--- config.mk ---
export PLATFORM = asap7
export DESIGN_NAME = alu_share_ctrl
export DESIGN_NICKNAME = d
export VERILOG_FILES = /design/src/rtl/alu_pkg.sv /design/src/rtl/alu_rr_arb2.sv /design/src/rtl/alu_share_ctrl.sv
export SDC_FILE = /design/constraint.sdc
export NUM_CORES = 1
export LEC_CHECK = 0
export BUFFER_PORTS_ARGS = -buffer_cell BUFx2_ASAP7_75t_R
export CAP_MARGIN = 10
export CELL_PAD_IN_SITES_DETAIL_PLACEMENT = 0
export CELL_PAD_IN_SITES_GLOBAL_PLACEMENT = 1
export CORE_UTILIZATION = 42
export CORNER = BC
export DETAILED_ROUTE_END_ITERATION = 8
export PLACE_DENSITY = 0.94
export SLEW_MARGIN = 20
export SYNTH_ARGS = -nofsm -noshare
export SYNTH_HDL_FRONTEND = slang
export SYNTH_HIERARCHICAL = 1
export SYNTH_MINIMUM_KEEP_SIZE = 0
export SYNTH_SLANG_ARGS = --single-unit
export TNS_END_PERCENT = 5
--- constraint.sdc ---
# times in ps, capacitances in fF
create_clock -name clk -period 573 [get_ports clk]
set_input_delay 85.95 -clock clk [delete_from_list [all_inputs] [get_ports clk]]
set_output_delay 85.95 -clock clk [all_outputs]
set_load 1 [all_outputs]
--- src/rtl/alu_pkg.sv ---
// ---------------------------------------------------------------------------
// alu_pkg
// Shared definitions for the ALU sharing controller slice.
//   - Opcode encodings understood by the shared 4-bit ALU
//   - is_legal_op(): tells whether an opcode can be sent to the ALU
//   - state_t: controller FSM state encoding
// ---------------------------------------------------------------------------
package alu_pkg;

  localparam logic [3:0] OP_ADDC = 4'b0001;
  localparam logic [3:0] OP_ADD  = 4'b0010;
  localparam logic [3:0] OP_SUB  = 4'b0011;
  localparam logic [3:0] OP_AND  = 4'b0100;
  localparam logic [3:0] OP_NOR  = 4'b0101;
  localparam logic [3:0] OP_XNOR = 4'b0110;
  localparam logic [3:0] OP_NOT  = 4'b0111;
  localparam logic [3:0] OP_LSR  = 4'b1000;

  // Only the eight opcodes above are implemented by the ALU. Anything else,
  // including 0000, is answered by the controller with the error flag set.
  function automatic logic is_legal_op(input logic [3:0] op);
    return (op >= OP_ADDC) && (op <= OP_LSR);
  endfunction

  typedef enum logic [1:0] {
    ST_IDLE = 2'd0,
    ST_EXEC = 2'd1,
    ST_RESP = 2'd2
  } state_t;

endpackage

--- src/rtl/alu_rr_arb2.sv ---
// ---------------------------------------------------------------------------
// alu_rr_arb2
// Two-way round-robin arbiter.
// Ports:
//   clk, rst_n  clock and asynchronous active-low reset
//   valid[1:0]  request lines (bit 0 = requester 0)
//   advance     pulse to hand priority to the other requester
//   grant[1:0]  one-hot grant, combinational from valid and the pointer
// ---------------------------------------------------------------------------
module alu_rr_arb2 (
  input  logic       clk,
  input  logic       rst_n,
  input  logic [1:0] valid,
  input  logic       advance,
  output logic [1:0] grant
);

  // Pointer names the requester that wins a tie; 0 after reset.
  logic ptr;

  // Priority pointer flips each time the controller finishes serving a
  // transaction, so two always-valid requesters alternate.
  always_ff @(posedge clk or negedge rst_n) begin
    if (!rst_n) begin
      ptr <= 1'b0;
    end else if (advance) begin
      ptr <= ~ptr;
    end
  end

  // A lone requester always wins; only a tie consults the pointer.
  always_comb begin
    grant = 2'b00;
    case (valid)
      2'b01:   grant = 2'b01;
      2'b10:   grant = 2'b10;
      2'b11:   grant = ptr ? 2'b10 : 2'b01;
      default: grant = 2'b00;
    endcase
  end

endmodule

--- src/rtl/alu_share_ctrl.sv ---
// ---------------------------------------------------------------------------
// alu_share_ctrl
// Shares one external combinational ALU between two requesters.
// Ports:
//   clk, rst_n                      clock, asynchronous active-low reset
//   reqN_valid/ready                request handshake per requester
//   reqN_a/b/op/cin                 operands, opcode, carry-in
//   rspN_valid/ready                response handshake per requester
//   rspN_result/cout/of/err         ALU result, flags, illegal-opcode flag
//   alu_a/b/op/cin                  drive to the external ALU
//   alu_out/cout/of                 results from the external ALU
//   busy                            high whenever a transaction is in flight
// ---------------------------------------------------------------------------
module alu_share_ctrl
  import alu_pkg::*;
#(
  parameter int WIDTH         = 4,
  parameter int SETTLE_CYCLES = 1
) (
  input  logic             clk,
  input  logic             rst_n,
  input  logic             req0_valid,
  output logic             req0_ready,
  input  logic [WIDTH-1:0] req0_a,
  input  logic [WIDTH-1:0] req0_b,
  input  logic [3:0]       req0_op,
  input  logic             req0_cin,
  input  logic             req1_valid,
  output logic             req1_ready,
  input  logic [WIDTH-1:0] req1_a,
  input  logic [WIDTH-1:0] req1_b,
  input  logic [3:0]       req1_op,
  input  logic             req1_cin,
  output logic             rsp0_valid,
  input  logic             rsp0_ready,
  output logic [WIDTH-1:0] rsp0_result,
  output logic             rsp0_cout,
  output logic             rsp0_of,
  output logic             rsp0_err,
  output logic             rsp1_valid,
  input  logic             rsp1_ready,
  output logic [WIDTH-1:0] rsp1_result,
  output logic             rsp1_cout,
  output logic             rsp1_of,
  output logic             rsp1_err,
  output logic [WIDTH-1:0] alu_a,
  output logic [WIDTH-1:0] alu_b,
  output logic [3:0]       alu_op,
  output logic             alu_cin,
  input  logic [WIDTH-1:0] alu_out,
  input  logic             alu_cout,
  input  logic             alu_of,
  output logic             busy
);

  localparam logic [3:0] SETTLE_LOAD = 4'(SETTLE_CYCLES - 1);

  state_t           state_q, state_d;
  logic [1:0]       arb_valid, grant;
  logic             accept, advance;
  logic             owner_q;
  logic [WIDTH-1:0] a_q, b_q, result_q;
  logic [3:0]       op_q, cnt_q;
  logic             cin_q, cout_q, of_q, err_q;
  logic [WIDTH-1:0] win_a, win_b;
  logic [3:0]       win_op;
  logic             win_cin;

  // Requests are only visible to the arbiter while idle and out of reset,
  // so ready can never rise during EXEC/RESP or while rst_n is held low.
  assign arb_valid = (state_q == ST_IDLE && rst_n) ? {req1_valid, req0_valid} : 2'b00;

  alu_rr_arb2 u_arb (
    .clk     (clk),
    .rst_n   (rst_n),
    .valid   (arb_valid),
    .advance (advance),
    .grant   (grant)
  );

  assign win_a   = grant[1] ? req1_a   : req0_a;
  assign win_b   = grant[1] ? req1_b   : req0_b;
  assign win_op  = grant[1] ? req1_op  : req0_op;
  assign win_cin = grant[1] ? req1_cin : req0_cin;

  // State register.
  always_ff @(posedge clk or negedge rst_n) begin
    if (!rst_n) begin
      state_q <= ST_IDLE;
    end else begin
      state_q <= state_d;
    end
  end

  // Next state and every output. The ALU sees the latched operands only in
  // EXEC and zeros otherwise; response data is zero unless that requester's
  // rsp_valid is high, which keeps all outputs quiet in IDLE and reset.
  always_comb begin
    state_d     = state_q;
    accept      = 1'b0;
    advance     = 1'b0;
    req0_ready  = 1'b0;
    req1_ready  = 1'b0;
    rsp0_valid  = 1'b0;
    rsp0_result = '0;
    rsp0_cout   = 1'b0;
    rsp0_of     = 1'b0;
    rsp0_err    = 1'b0;
    rsp1_valid  = 1'b0;
    rsp1_result = '0;
    rsp1_cout   = 1'b0;
    rsp1_of     = 1'b0;
    rsp1_err    = 1'b0;
    alu_a       = '0;
    alu_b       = '0;
    alu_op      = 4'b0000;
    alu_cin     = 1'b0;
    busy        = (state_q != ST_IDLE);

    case (state_q)
      ST_IDLE: begin
        if (grant != 2'b00) begin
          accept     = 1'b1;
          req0_ready = grant[0];
          req1_ready = grant[1];
          state_d    = is_legal_op(win_op) ? ST_EXEC : ST_RESP;
        end
      end
      ST_EXEC: begin
        alu_a   = a_q;
        alu_b   = b_q;
        alu_op  = op_q;
        alu_cin = cin_q;
        if (cnt_q == 4'd0) begin
          state_d = ST_RESP;
        end
      end
      ST_RESP: begin
        if (!owner_q) begin
          rsp0_valid  = 1'b1;
          rsp0_result = result_q;
          rsp0_cout   = cout_q;
          rsp0_of     = of_q;
          rsp0_err    = err_q;
          if (rsp0_ready) begin
            advance = 1'b1;
            state_d = ST_IDLE;
          end
        end else begin
          rsp1_valid  = 1'b1;
          rsp1_result = result_q;
          rsp1_cout   = cout_q;
          rsp1_of     = of_q;
          rsp1_err    = err_q;
          if (rsp1_ready) begin
            advance = 1'b1;
            state_d = ST_IDLE;
          end
        end
      end
      default: state_d = ST_IDLE;
    endcase
  end

  // Operand latch on accept, settle countdown in EXEC, and result capture
  // on the last settle cycle. An illegal opcode skips EXEC, so its error
  // response is preloaded here at accept time.
  always_ff @(posedge clk or negedge rst_n) begin
    if (!rst_n) begin
      owner_q  <= 1'b0;
      a_q      <= '0;
      b_q      <= '0;
      op_q     <= 4'b0000;
      cin_q    <= 1'b0;
      cnt_q    <= 4'd0;
      result_q <= '0;
      cout_q   <= 1'b0;
      of_q     <= 1'b0;
      err_q    <= 1'b0;
    end else if (accept) begin
      owner_q  <= grant[1];
      a_q      <= win_a;
      b_q      <= win_b;
      op_q     <= win_op;
      cin_q    <= win_cin;
      cnt_q    <= SETTLE_LOAD;
      result_q <= '0;
      cout_q   <= 1'b0;
      of_q     <= 1'b0;
      err_q    <= !is_legal_op(win_op);
    end else if (state_q == ST_EXEC) begin
      if (cnt_q == 4'd0) begin
        result_q <= alu_out;
        cout_q   <= alu_cout;
        of_q     <= alu_of;
      end else begin
        cnt_q <= cnt_q - 4'd1;
      end
    end
  end

endmodule

======== Word level (Yosys, flattened, before mapping) ========
Cells that the tools add are included.
storage, ports and cells
  bits in registers ....................... 28
  bits of input ports ..................... 38
  output and inout port bits .............. 32
  logic and storage cells ................. 98
operators by class
  $add $sub $neg .......................... 1
  $lt $le $gt $ge ......................... 2
  eq/ne operators ......................... 10
  mux-type cells .......................... 60
  bitwise logic cells ..................... 1
  reductions and logical operators ........ 12
operator list
  kind                                                                    count
  4-bit 2-to-1 mux                                                        16
  1-bit 2-to-1 mux                                                        34
  2-bit 2-to-1 mux                                                        8
  2-bit one-hot mux with 3 select lines                                   2
  2-bit nonzero test                                                      4
  2-bit equality test (second input constant)                             3
  3-bit != test (second input constant)                                   2
  2-bit by 1-bit equality test with 1-bit output (second input constant)  2
  4-bit by 1-bit >= comparator with 1-bit output (second input constant)  1
  4-bit <= comparator (second input constant)                             1
  4-bit logical NOT                                                       1
  2-bit != test (second input constant)                                   2
  2-bit AND reduction                                                     2
  4-bit AND reduction                                                     1
  4-bit by 1-bit subtractor with 4-bit output (second input constant)     1
  1-bit logical AND                                                       2
  2-bit logical NOT                                                       1
  2-bit by 1-bit != test with 1-bit output (second input constant)        1
  1-bit logical NOT                                                       1
  1-bit NOT                                                               1

======== Longest topological paths before layout ========
Gate-level depths: netlist (run 1).
  depth in word-level cells ............... 11
  gate-level depth with buffers ........... 9
  gate-level depth less buffers ........... 8

======== Hierarchy ========
The synthesis (run 1) kept the hierarchy.
by module, submodules not included
  module          times used  cells each  area an instance (µm²)  sequential area each (µm²)
  alu_share_ctrl  1           179         24.494                  10.235
  alu_rr_arb2     1           6           0.875                   0.379

======== Worst setup path before layout (run 1) ========
No wires, ideal clock.
  path kind ............................... input -> output
  from .................................... input port req1_valid
  to ...................................... output port req1_ready
  arrival time ............................ 151.3 ps
  data required time ...................... 487.0 ps
  path slack .............................. 335.8 ps
  stages .................................. 4
  path buffers ............................ 0
  path through ............................ AND3x1 INVx2 AOI21x1 AND3x1
between the ends
  longest elaborated chain between the ends .. 6
  elaborated cells on any way between the ends .. 8
  those cells by class .................... eq/ne: 3; mux: 4; reduce/logical: 1
ends and longest elaborated chain
  what                                                                                   RTL line               RTL
  start, declared                                                                        alu_share_ctrl.sv:28   input logic req1_valid,
  2-bit 2-to-1 mux *                                                                     alu_share_ctrl.sv:71   assign arb_valid = (state_q == ST_IDLE && rst_n) ? {req1_valid, req0_valid} : 2'b00;
  2-bit equality test or 2-bit by 1-bit equality test with 1-bit output (tied branches)  alu_rr_arb2.sv:34      case (valid)
  2-bit one-hot mux with 3 select lines *                                                alu_rr_arb2.sv:34
  via grant[1]                                                                           alu_share_ctrl.sv:59   logic [1:0] arb_valid, grant;
  2-bit nonzero test                                                                     alu_share_ctrl.sv:122  if (grant != 2'b00) begin
  1-bit 2-to-1 mux *                                                                     alu_share_ctrl.sv:122
  1-bit 2-to-1 mux *                                                                     alu_share_ctrl.sv:120  case (state_q)
  end, declared                                                                          alu_share_ctrl.sv:29   output logic req1_ready,
The timed path passes the listed nets; every way through them passes the cells marked *.

======== Worst setup path in the final report (run 1) ========
  from .................................... input port rst_n
  to ...................................... output port req1_ready
between the ends
  longest elaborated chain between the ends .. 7
  elaborated cells on any way between the ends .. 9
  those cells by class .................... eq/ne: 3; mux: 4; reduce/logical: 2
ends and longest elaborated chain
  what                                                                                   RTL line               RTL
  start, declared                                                                        alu_share_ctrl.sv:21   input logic rst_n,
  1-bit logical AND *                                                                    alu_share_ctrl.sv:71
  2-bit 2-to-1 mux *                                                                     alu_share_ctrl.sv:71
  via arb_valid[1]                                                                       alu_share_ctrl.sv:59
  2-bit equality test or 2-bit by 1-bit equality test with 1-bit output (tied branches)  alu_rr_arb2.sv:34
  2-bit one-hot mux with 3 select lines *                                                alu_rr_arb2.sv:34
  via grant[1]                                                                           alu_share_ctrl.sv:59
  2-bit nonzero test                                                                     alu_share_ctrl.sv:122
  1-bit 2-to-1 mux *                                                                     alu_share_ctrl.sv:122
  1-bit 2-to-1 mux *                                                                     alu_share_ctrl.sv:120
Marked as above.

==> implementation parameters, run 1 <==
Parameter                              Value

STA
  Tcrit/Tclk final ... a little under three fifths
  Slew Limit Fails ... 0
  Fmax ... roughly 3.2 GHz
  Finish-stage setup viols ... 0
  Worst clock skew ... between 3 and 4 ps
  RSZ-0062 raised after global routing ... false
  Slew @ Worst Pin ... 114 ps
  Crit path time final ... ~320 ps
  Worst-case headroom to the max-slew limit ... between 60% and 70%
  Setup tns final ... 0 ps
  Worst slack on hold paths ... 41.4 ps
  Final hold viol count ... 0

Route
  Via count ... 1880
  Post-DRT Antenna Nets ... 0
  M4 wire length ... between 40 and 50 um
  Wl on M2 ... roughly 180 um
  Wire length on M3 ... about 210 um
  Final Routed Wirelength ... between 400 and 500 um
  Mean routed wirelength per cell ... 1.45 um
  Post-route DRC violation count ... 0
  Number of DRC violations after detailed-routing iteration 0 ... 39
  Number of iterations in the first detailed-routing pass ... 3
  Average via count per standard cell ... approximately 5.7

Worst setup path
  Worst setup slack for register-to-register paths ... about 310 ps
  Endpoint type of the worst setup path ... primary output
  Reg-to-reg critical path startpoint ... state_q[1]$_DFFE_PN0P_
  Arrival time reported for the critical path endpoint ... 231 ps
  R2r worst-path depth ... 8
  Worst EP required ... roughly 500 ps
  Largest fanout of any net on the critical path ... 30
  Setup crit start kind ... input port
  FF-to-FF End ... err_q$_DFFE_PN0P_
  Critical path class ... in -> out

Floorplanning
  Std-Cell Rows ... 28
  I/O Pins ... 70
  Core footprint ... ~58 um^2
  Die X-Extent ... ~9.8 um
  Effective utilization at floorplan ... a little over two fifths
  Floorplan die area ... approximately 95 um^2
  Height of the chip ... approximately 10 um

Worst hold path
  Type of the tightest min-delay check ... reg -> reg
  Destination of the worst hold path ... a_q[3]$_DFFE_PN0P_
  Hold path cells ... 1
  Hold Path Origin ... a_q[3]$_DFFE_PN0P_

Power and ir drop
  Total design power ... 321 uW
  Leakage power figure ... between 15 and 20 nW
  Worst IR drop on VDD ... approximately 2.1 mV
  Power Dens Cells ... 9900 nW/um^2

Run
  Number of max-cap violations ... 0

Status
  Outcome ... completed

Global route
  Global routing usage summed across all routing layers ... roughly 6.3%
  Pin count of the biggest net entering global routing ... 31
  Wire length of the first global-routing pass ... ~800 um
  Aggregate global routing overflow ... 0
  Vias in the first global route ... between 1500 and 2000

Synth
  Fraction of the yosys area taken by sequential cells ... 41.8%
  Share of the synthesized area in the top cell type ... 41.8%
  Post-synthesis instance area ... 25.4 um^2
  Number of warnings issued by yosys ... 33
  Count of state elements after synthesis ... 28
  Number of distinct standard cells referenced by the synthesized netlist ... 35
  Largest cells by area after synthesis ... DFFASRHQNx1_ASAP7_75t_R (42%), NOR2x1_ASAP7_75t_R (10%), AOI21x1_ASAP7_75t_R (6.4%), OA211x2_ASAP7_75t_R (5.1%), NAND2x1_ASAP7_75t_R (4.8%)
  Largest area contributor in the synthesized netlist ... DFFASRHQNx1_ASAP7_75t_R
  Syn Inst Count ... about 190
  Post-Syn Area per Cell ... around 0.14 um^2

Cells and area
  Number of inserted diodes ... 0
  Number of standard cells in the layout, taps in and fillers out ... 330
  Layout cell share with drive strength beyond 1 ... ~43%
  Final net count ... between 300 and 400
  Layout overhead on the synthesized area ... 27.7%

Clock network
  Total of hold buffers inserted after clock tree synthesis ... 0
  Number of buffers created by CTS ... 3
  Clock input transition at the sequential cells of the worst setup and hold paths ... approximately 31 ps
  Latest clock arrival within the worst-skew pair ... 36 ps
  Resize count post-CTS ... 0
  Clock tree root driver cell ... BUFx2_ASAP7_75t_R
  Max Root-Sink Buffers ... 2
  Setup bufs post-CTS ... 0
  Total number of clock tree sinks ... 28
  Deepest level of the CTS H-tree ... 1
  TritonCTS clock tree ... done

Placement
  Detail Placement HPWL ... 388 um
  Number of cells after detailed placement ... approximately 330
  Weighted congestion at the end of routability-driven global placement ... about 0.51
  Quantity of I/O buffers inserted on ports ... a little under 70
==> worst max-delay path: stages <==
cell and delay, ps:
BUFx2_ASAP7_75t_R 42, AND3x1_ASAP7_75t_R 32, INVx2_ASAP7_75t_R 7, AOI21x1_ASAP7_75t_R 19, AND3x1_ASAP7_75t_R 23, BUFx2_ASAP7_75t_R 15
==> cell usage in the layout, fill, tap and decap left out, types with 2 or more instances in the layout <==
cell type,synthesis,routed
AND2x2_ASAP7_75t_R,6,6
AND2x4_ASAP7_75t_R,2,2
AND3x1_ASAP7_75t_R,4,4
AND4x2_ASAP7_75t_R,2,2
AO21x1_ASAP7_75t_R,5,5
AO32x2_ASAP7_75t_R,6,6
AOI21x1_ASAP7_75t_R,14,14
BUFx2_ASAP7_75t_R,4,72
DFFASRHQNx1_ASAP7_75t_R,28,28
INVx1_ASAP7_75t_R,25,25
INVx2_ASAP7_75t_R,2,2
NAND2x1_ASAP7_75t_R,14,14
NAND2x2_ASAP7_75t_R,2,2
NOR2x1_ASAP7_75t_R,29,29
NOR3x1_ASAP7_75t_R,2,2
OA211x2_ASAP7_75t_R,11,11
OA21x2_ASAP7_75t_R,6,6
OR2x2_ASAP7_75t_R,2,2
OR3x1_ASAP7_75t_R,2,2
TIEHIx1_ASAP7_75t_R,2,28
XNOR2x1_ASAP7_75t_R,2,2
==> sequential cells by signal (all words and copies together), names as in the netlist <==
register	flops
result_q	4
cin_q	1
u_arb/ptr	1
cout_q	1
err_q	1
owner_q	1
b_q	4
a_q	4
cnt_q	4
of_q	1
op_q	4
state_q	2
==> power by group <==
| group | switching (mW) | internal (mW) |
|---|---|---|
| clock network | 0.0201 | 0.00723 |
| registers | 0.0328 | 0.107 |
| logic | 0.0781 | 0.0753 |
| total | 0.131 | 0.190 |
==> cell usage after synthesis <==
| master | instances |
|---|---|
| BUFx4f_ASAP7_75t_R | 1 |
| XOR2x2_ASAP7_75t_R | 1 |
| OAI21x1_ASAP7_75t_R | 1 |
| OR2x6_ASAP7_75t_R | 1 |
| AND5x1_ASAP7_75t_R | 1 |
| AND2x4_ASAP7_75t_R | 2 |
| OR3x1_ASAP7_75t_R | 2 |
| INVx2_ASAP7_75t_R | 2 |
| NAND2x1_ASAP7_75t_R | 14 |
| AND3x1_ASAP7_75t_R | 4 |
| INVx3_ASAP7_75t_R | 1 |
| BUFx2_ASAP7_75t_R | 4 |
| AO22x1_ASAP7_75t_R | 1 |
| OR2x2_ASAP7_75t_R | 2 |
| TIEHIx1_ASAP7_75t_R | 2 |
| NAND2x2_ASAP7_75t_R | 2 |
| BUFx12f_ASAP7_75t_R | 1 |
| INVx1_ASAP7_75t_R | 25 |
| NOR3x1_ASAP7_75t_R | 2 |
| OR3x2_ASAP7_75t_R | 1 |
| AO32x2_ASAP7_75t_R | 6 |
| AND4x2_ASAP7_75t_R | 2 |
| AO21x1_ASAP7_75t_R | 5 |
| XNOR2x1_ASAP7_75t_R | 2 |
| OA211x2_ASAP7_75t_R | 11 |
| NOR2x1_ASAP7_75t_R | 29 |
| AOI21x1_ASAP7_75t_R | 14 |
| DFFASRHQNx1_ASAP7_75t_R | 28 |
| AND2x2_ASAP7_75t_R | 6 |
| AND4x1_ASAP7_75t_R | 1 |
| BUFx3_ASAP7_75t_R | 2 |
| OA33x2_ASAP7_75t_R | 1 |
| BUFx6f_ASAP7_75t_R | 1 |
| OR4x2_ASAP7_75t_R | 1 |
| OA21x2_ASAP7_75t_R | 6 |
==> worst max-delay path by stage <==
stage / startpoint / end / cells after the start
6_report: rst_n / req1_ready / 6
3_3_place_gp: rst_n / req1_ready / 6
4_1_cts: rst_n / req1_ready / 6
2_1_floorplan: req1_valid / req1_ready / 4
5_1_grt: rst_n / req1_ready / 6
3_5_place_dp: rst_n / req1_ready / 6
==> per-stage QoR <==
stage	instance area, um^2	setup slack [ps]	util [%]
floorplan	26.5	336	-
global placement	32.2	255	55.1
detailed placement	32.2	257	55.1
CTS	32.4	257	55.5
global route	32.4	247	55.5
finish	32.4	256	55.5
==> logic make-up (layout without fill, tap and decap cells) <==
| group | Yosys count | count (layout) | synth area share (%) |
|---|---|---|---|
| DFF | 28 | 28 | 41.8 |
| and+or+nand+nor | 70 | 70 | 26.6 |
| xor gates and xnor gates | 3 | 3 | 2.01 |
| buffers and inverters | 37 | 100 | 8.97 |
| AOI/OAI and AO/OA | 45 | 45 | 20.3 |
| other | 2 | 28 | 0.345 |
==> layout make-up <==
class / instances / area (um^2)
fillers: 357 / 26.0
multi-input cells: 118 / 12.4
flip-flops and latches: 28 / 10.6
repair buffers: 69 / 5.03
well taps: 56 / 1.63
inverters: 28 / 1.28
tie cells: 28 / 1.22
clock buffers: 3 / 0.219
==> layer usage <==
metal	vias up	share of wire (%)	GRT usage [%]
M3	114	44	11.3
M7	-	0	0
M6	0	0	0
M1	756	-	-
M4	35	9.2	2.22
M5	0	8.2	3.62
M2	975	38	14.3
Power figures use the tool's default switching activity.
==> run 2: changes to the inputs <==
CORE_UTILIZATION = 35   (was 42)
PLACE_DENSITY = 0.85   (was 0.94)
clock period = 260 ps   (was 573 ps; I/O delays follow)
==> run 2 against run 1 <==
Effect of this change:
- clock power increased to 2.6 times the previous value
- cell area up 2.3%
- largest power group unchanged
- critical path type is now reg -> out
- highest routed layer unchanged
- sequential share of layout area down 0.74 points
- cell count is 3.9% higher
- non-clock buffer count increased by 6
- clock skew is 0.61 ps higher
- setup slack got worse by 250 ps
- total power increased by 130%
- first-iteration DRC count increased by 38%
==> implementation parameters, run 2 (same netlist as run 1, synthesis figures left out) <==
Parameter                              Value

Status
  Outcome ... completed

Route
  Mean routed wirelength per cell ... 1.52 um (+5.5%)
  Number of DRC violations after detailed-routing iteration 0 ... 54 (+38%)
  Final Routed Wirelength ... 523 um (+9.6%)
  Post-DRT Antenna Nets ... 0 (unchanged)
  Via count ... 1939 (+3.1%)
  Number of iterations in the first detailed-routing pass ... 2 (-1)
  Post-route DRC violation count ... 0 (unchanged)
  Average via count per standard cell ... 5.65 (-0.77%)

Floorplanning
  Die X-Extent ... 10.5 um (+7.6%)
  Core footprint ... 71.0 um^2 (+22%)
  Floorplan die area ... 111 um^2 (+16%)
  Std-Cell Rows ... 31 (+11%)
  Height of the chip ... 10.5 um (+7.6%)
  I/O Pins ... 70 (unchanged)
  Effective utilization at floorplan ... 35.8% (-7.7 points)

Worst hold path
  Hold path cells ... 2 (+1)
  Type of the tightest min-delay check ... in -> reg

STA
  Worst clock skew ... 3.82 ps (+0.610 ps)
  Slack of the critical path ... 8.98 ps (-247 ps)
  Slew @ Worst Pin ... 111 ps (-3.38 ps)
  Worst-case headroom to the max-slew limit ... 65.5% (+1.1 points)
  Crit path time final ... 251 ps
  Fmax ... approximately 4.0 GHz
  Final hold viol count ... 0 (unchanged)
  RSZ-0062 raised after global routing ... false
  Slew Limit Fails ... 0 (unchanged)
  Worst slack on hold paths ... 12.5 ps (-28.9 ps)
  Tcrit/Tclk final ... roughly 97%
  Setup tns final ... 0 ps (unchanged)
  Finish-stage setup viols ... 0 (unchanged)

Cells and area
  Final net count ... 320 (+1.9%)
  Layout overhead on the synthesized area ... 30.6%
  Non-Filler Cell Area, Final ... 33.1 um^2 (+2.3%)
  Layout cell share with drive strength beyond 1 ... 44.1% (+1.4 points)
  Fillers ... 428 (+20%)
  Number of inserted diodes ... 0 (unchanged)
  Post-route core utilization ... 46.7% (-8.8 points)
  Number of standard cells in the layout, taps in and fillers out ... 343 (+3.9%)
  Most common cell after layout, fill and taps aside ... BUFx2_ASAP7_75t_R
  Commonest non-fill, non-tap cells in the layout ... BUFx2_ASAP7_75t_R (74), NOR2x1_ASAP7_75t_R (29), DFFASRHQNx1_ASAP7_75t_R (28), TIEHIx1_ASAP7_75t_R (28), INVx1_ASAP7_75t_R (25)

Clock network
  Max Root-Sink Buffers ... 2 (unchanged)
  Total of hold buffers inserted after clock tree synthesis ... 2 (+2)
  Setup bufs post-CTS ... 0 (unchanged)
  Number of buffers created by CTS ... 3 (unchanged)
  Latest clock arrival within the worst-skew pair ... 39 ps (+3 ps)
  Total number of clock tree sinks ... 28 (unchanged)
  Resize count post-CTS ... 0 (unchanged)
  Clock input transition at the sequential cells of the worst setup and hold paths ... 38 ps (+7 ps)
  TritonCTS clock tree ... done
  Deepest level of the CTS H-tree ... 1 (unchanged)
  Clock tree root driver cell ... BUFx2_ASAP7_75t_R

Worst setup path
  Worst EP required ... 221 ps (-266 ps)
  Largest fanout of any net on the critical path ... 13 (-57%)
  Setup crit start kind ... flop
  Critical path buffer and inverter count ... 3 (unchanged)
  Stages on the worst setup path ... 5 (-1)
  Endpoint type of the worst setup path ... primary output
  Critical path class ... reg -> out
  Max stage delay cell, worst path ... DFFASRHQNx1_ASAP7_75t_R
  Worst path top cell family by delay ... simple AND/OR/NAND/NOR gates
  Critical Path Max Stage Delay ... 52 ps (+10 ps)
  Arrival time reported for the critical path endpoint ... 212 ps (-19 ps)
  R2r worst-path depth ... 8 (unchanged)
  Cells along the critical path ... BUFx3, INVx3, NAND2x1, NOR2x1, BUFx2

Placement
  Place WS ... 48.9 ps (-208 ps)
  Number of cells after detailed placement ... 337 (+3.1%)
  Quantity of I/O buffers inserted on ports ... 69 (unchanged)
  Placed standard-cell area ... 32.7 um^2 (+1.6%)
  Detail Placement HPWL ... 413 um (+6.4%)
  Weighted congestion at the end of routability-driven global placement ... 0.532 (+4.8%)

Power and ir drop
  Total design power ... 726 uW (+130%)
  Leakage power figure ... 16.5 nW (+3.3%)
  Power Dens Cells ... 21900 nW/um^2 (+120%)
  P_int ... 426 uW (+120%)
  Worst IR drop on VDD ... 4.16 mV (+100%)
  Clk pwr share ... 9.8% (+1.3 points)
  Proportion of power drawn by flip-flops and latches ... 40.9% (-2.7 points)
  Switching share of total power ... 41.2% (+0.39 points)
  Reported net switching power ... 299 uW (+130%)
  Gate power share ... 49.4% (+1.6 points)

Global route
  Pin count of the biggest net entering global routing ... 28 (-9.7%)
  Vias in the first global route ... 1967 (+8.1%)
  Aggregate global routing overflow ... 0 (unchanged)
  Wire length of the first global-routing pass ... 854 um (+6.6%)
  Global routing usage summed across all routing layers ... 5.96% (-0.39 points)

Run
  Number of max-cap violations ... 0 (unchanged)
run 2: cell types whose count changed in the layout (fill, tap and decap cells not counted):
cell / delta
BUFx3_ASAP7_75t_R: +4
BUFx2_ASAP7_75t_R: +2
INVx3_ASAP7_75t_R: +1
run 2: worst register-to-register path, stage by stage (launching register included):
cell	delay, ps
DFFASRHQNx1_ASAP7_75t_R	52
AND2x4_ASAP7_75t_R	22
AND3x1_ASAP7_75t_R	23
AOI21x1_ASAP7_75t_R	16
INVx2_ASAP7_75t_R	12
BUFx3_ASAP7_75t_R	30
NAND2x1_ASAP7_75t_R	13
OA211x2_ASAP7_75t_R	29
AOI21x1_ASAP7_75t_R	10
run 2: per-layer routing:
metal  vias up  GRT usage (%)  wire length (um)
M1         770              -                 -
M6           0              0                 0
M3          97           11.1               235
M5           0           3.90                49
M4          43           1.69                35
M7           -              0                 0
M2        1029           12.7               202
run 2: worst paths after layout:
path / start / endpoint / slack [ps]
max: state_q[0]$_DFFE_PN0P_ / alu_op[1] / 9
max in group asynchronous: rst_n / a_q[1]$_DFFE_PN0P_ / 211
max reg2reg: state_q[0]$_DFFE_PN0P_ / cin_q$_DFFE_PN0P_ / 41
min reg2reg: b_q[3]$_DFFE_PN0P_ / b_q[3]$_DFFE_PN0P_ / 42
min: alu_cout / cout_q$_DFFE_PN0P_ / 13
min in group asynchronous: rst_n / u_arb/ptr$_DFFE_PN0P_ / 14
run 2: layout make-up:
| cell class | count | area [um^2] | share of cell area, % |
|---|---|---|---|
| Inverter | 28 | 1.28 | 3.87 |
| Tap cell | 62 | 1.81 | 5.46 |
| Multi-Input combinational cell | 118 | 12.4 | 37.4 |
| Tie cell | 28 | 1.22 | 3.70 |
| Timing Repair Buffer | 75 | 5.53 | 16.7 |
| Clock inverter | 1 | 0.0729 | 0.220 |
| Clock buffer | 3 | 0.219 | 0.660 |
| Sequential cell | 28 | 10.6 | 32.0 |
run 2: power by group through the flow:
stage | Sequential, mW | Combinational, mW | Clock [mW]
floorplan | 0.300 | 0.299 | 0
global placement | 0.302 | 0.357 | 0
CTS | 0.298 | 0.362 | 0.0711
finish | 0.297 | 0.359 | 0.0708
detailed placement | 0.303 | 0.360 | 0
global route | 0.302 | 0.378 | 0.0753
==> run 3: changes to the inputs <==
RECOVER_POWER = 50   (was default)
==> run 3 against run 2 <==
Effect of this change:
- die area stayed put
- clock skew fell by 0.38 ps
- combinational power decreased by 3%
- non-clock buffer count unchanged
- largest cell class unchanged
- total power shrank 1.9%
- sequential share of layout area rose by 0.31 points
- maximum frequency barely moved
- via count rose by 0.31%
- critical path depth is 2 higher
- first-iteration DRC count is 20% higher
- sequential power about the same
- wire length down 0.38%
==> implementation parameters, run 3 (same netlist as run 1, synthesis figures left out) <==
Parameter                              Value

Status
  Outcome ... completed

Cells and area
  Commonest non-fill, non-tap cells in the layout ... BUFx2_ASAP7_75t_R (75), NOR2x1_ASAP7_75t_R (29), DFFASRHQNx1_ASAP7_75t_R (28), TIEHIx1_ASAP7_75t_R (28), INVx1_ASAP7_75t_R (26)
  Number of standard cells in the layout, taps in and fillers out ... 343 (unchanged)
  Final net count ... 320 (unchanged)
  Most common cell after layout, fill and taps aside ... BUFx2_ASAP7_75t_R
  Number of inserted diodes ... 0 (unchanged)
  Post-route core utilization ... 46.3% (-0.45 points)
  Non-Filler Cell Area, Final ... 32.8 um^2 (-0.97%)
  Layout cell share with drive strength beyond 1 ... 43.1% (-1.1 points)
  Layout overhead on the synthesized area ... 29.4%

Placement
  Number of cells after detailed placement ... 337 (unchanged)
  Weighted congestion at the end of routability-driven global placement ... 0.532 (unchanged)
  Detail Placement HPWL ... 413 um (unchanged)
  Quantity of I/O buffers inserted on ports ... 69 (unchanged)
  Placed standard-cell area ... 32.7 um^2 (unchanged)

Worst setup path
  Largest fanout of any net on the critical path ... 18 (+5)
  R2r worst-path depth ... 7 (-1)
  Endpoint type of the worst setup path ... flop
  Worst EP required ... 286 ps (+65 ps)
  Critical path class ... reg -> reg
  Setup crit start kind ... flop
  Arrival time reported for the critical path endpoint ... 277 ps (+65 ps)

STA
  Tcrit/Tclk final ... 96.6% (about the same)
  Setup tns final ... 0 ps (unchanged)
  Final hold viol count ... 0 (unchanged)
  Slew Limit Fails ... 0 (unchanged)
  Worst slack on hold paths ... 13.2 ps (+0.645 ps)
  Fmax ... 3.98 GHz (about the same)
  Worst clock skew ... 3.44 ps (-0.379 ps)
  Slew @ Worst Pin ... 135 ps (+24.8 ps)
  Finish-stage setup viols ... 0 (unchanged)
  Worst-case headroom to the max-slew limit ... 57.7% (-7.8 points)
  Crit path time final ... 251 ps (+0.199 ps)
  RSZ-0062 raised after global routing ... false

Floorplanning
  Core footprint ... 71.0 um^2 (unchanged)
  Effective utilization at floorplan ... 35.8% (unchanged)
  Height of the chip ... 10.5 um (unchanged)
  Floorplan die area ... 111 um^2 (unchanged)
  Std-Cell Rows ... 31 (unchanged)
  Die X-Extent ... 10.5 um (unchanged)
  I/O Pins ... 70 (unchanged)

Global route
  Aggregate global routing overflow ... 0 (unchanged)
  Vias in the first global route ... 1967 (unchanged)
  Pin count of the biggest net entering global routing ... 28 (unchanged)
  Global routing usage summed across all routing layers ... 5.96% (unchanged)
  Wire length of the first global-routing pass ... 854 um (unchanged)

Clock network
  Clock input transition at the sequential cells of the worst setup and hold paths ... 37 ps (about the same)
  Setup bufs post-CTS ... 0 (unchanged)
  Max Root-Sink Buffers ... 2 (unchanged)
  Latest clock arrival within the worst-skew pair ... 38 ps (about the same)
  TritonCTS clock tree ... done
  Total number of clock tree sinks ... 28 (unchanged)
  Number of buffers created by CTS ... 3 (unchanged)
  Deepest level of the CTS H-tree ... 1 (unchanged)
  Clock tree root driver cell ... BUFx2_ASAP7_75t_R

Route
  Number of iterations in the first detailed-routing pass ... 4 (+2)
  Number of DRC violations after detailed-routing iteration 0 ... 65 (+20%)
  Mean routed wirelength per cell ... 1.52 um (-0.38%)
  M4 wire length ... 41 um (+17%)
  Via count ... 1945 (+0.31%)
  Wl on M2 ... 195 um (-3.5%)
  Final Routed Wirelength ... 521 um (-0.38%)
  Post-DRT Antenna Nets ... 0 (unchanged)
  Wire length on M3 ... 234 um (-0.43%)
  Post-route DRC violation count ... 0 (unchanged)
  Average via count per standard cell ... 5.67 (+0.31%)

Run
  Number of max-cap violations ... 0 (unchanged)

Power and ir drop
  Power Dens Cells ... 21700 nW/um^2 (-0.91%)
  Leakage power figure ... 16.0 nW (-3.1%)
  Worst IR drop on VDD ... 4.15 mV (-0.42%)

Worst hold path
  Hold path cells ... 2 (unchanged)
  Type of the tightest min-delay check ... in -> reg
==> run 3: worst paths after layout <==
path | endpoint | slack, ps | startpoint
setup / recovery | op_q[0]$_DFFE_PN0P_ | 9 | state_q[0]$_DFFE_PN0P_
hold / removal | cout_q$_DFFE_PN0P_ | 13 | alu_cout
setup reg to reg | op_q[0]$_DFFE_PN0P_ | 9 | state_q[0]$_DFFE_PN0P_
hold reg to reg | a_q[1]$_DFFE_PN0P_ | 42 | a_q[1]$_DFFE_PN0P_
max in group asynchronous | a_q[1]$_DFFE_PN0P_ | 199 | rst_n
min in group asynchronous | u_arb/ptr$_DFFE_PN0P_ | 14 | rst_n
==> run 3: layer usage <==
| layer | share of wire, % | up-vias | track usage [%] |
|---|---|---|---|
| M1 | - | 769 | - |
| M2 | 37 | 1016 | 12.7 |
| M3 | 45 | 115 | 11.1 |
| M4 | 7.9 | 45 | 1.69 |
| M5 | 9.4 | 0 | 3.90 |
| M6 | 0 | 0 | 0 |
| M7 | 0 | - | 0 |
==> run 3: power by group <==
| group | internal, mW | switching [mW] | total (mW) |
|---|---|---|---|
| clock | 0.0183 | 0.0515 | 0.0698 |
| sequential | 0.236 | 0.0598 | 0.296 |
| combinational | 0.166 | 0.181 | 0.347 |
| total | 0.420 | 0.292 | 0.712 |
==> run 3: what timing repair did <==
item                      in CTS  in global routing
hold buffers                   2                  0
hold endpoints to repair       1                  0
resized for setup              0                  0
==> run 3: per-stage QoR <==
stage	setup slack (ps)	power [mW]
finish	8.78	0.712
detailed placement	48.9	0.663
global placement	52.2	0.659
floorplan	35.0	0.598
CTS	8.18	0.731
global route	1.10	0.743
==> run 3: layout make-up <==
cell class                 instances  area [um^2]
fill                             432         38.1
multi-input combinational        118         12.1
sequential                        28         10.6
timing repair buffer              75         5.51
tap                               62         1.81
inverter                          28         1.27
tie                               28         1.22
clock buffer                       3        0.219
clock inverter                     1       0.0729
==> run 3: critical path: stages, from the launching register on <==
cell and delay (ps):
DFFASRHQNx1_ASAP7_75t_R 50, AND2x2_ASAP7_75t_R 23, AND3x1_ASAP7_75t_R 19, INVx1_ASAP7_75t_R 9, OA21x2_ASAP7_75t_R 19, OR2x4_ASAP7_75t_R 24
NAND2x1_ASAP7_75t_R 59, OA21x2_ASAP7_75t_R 33
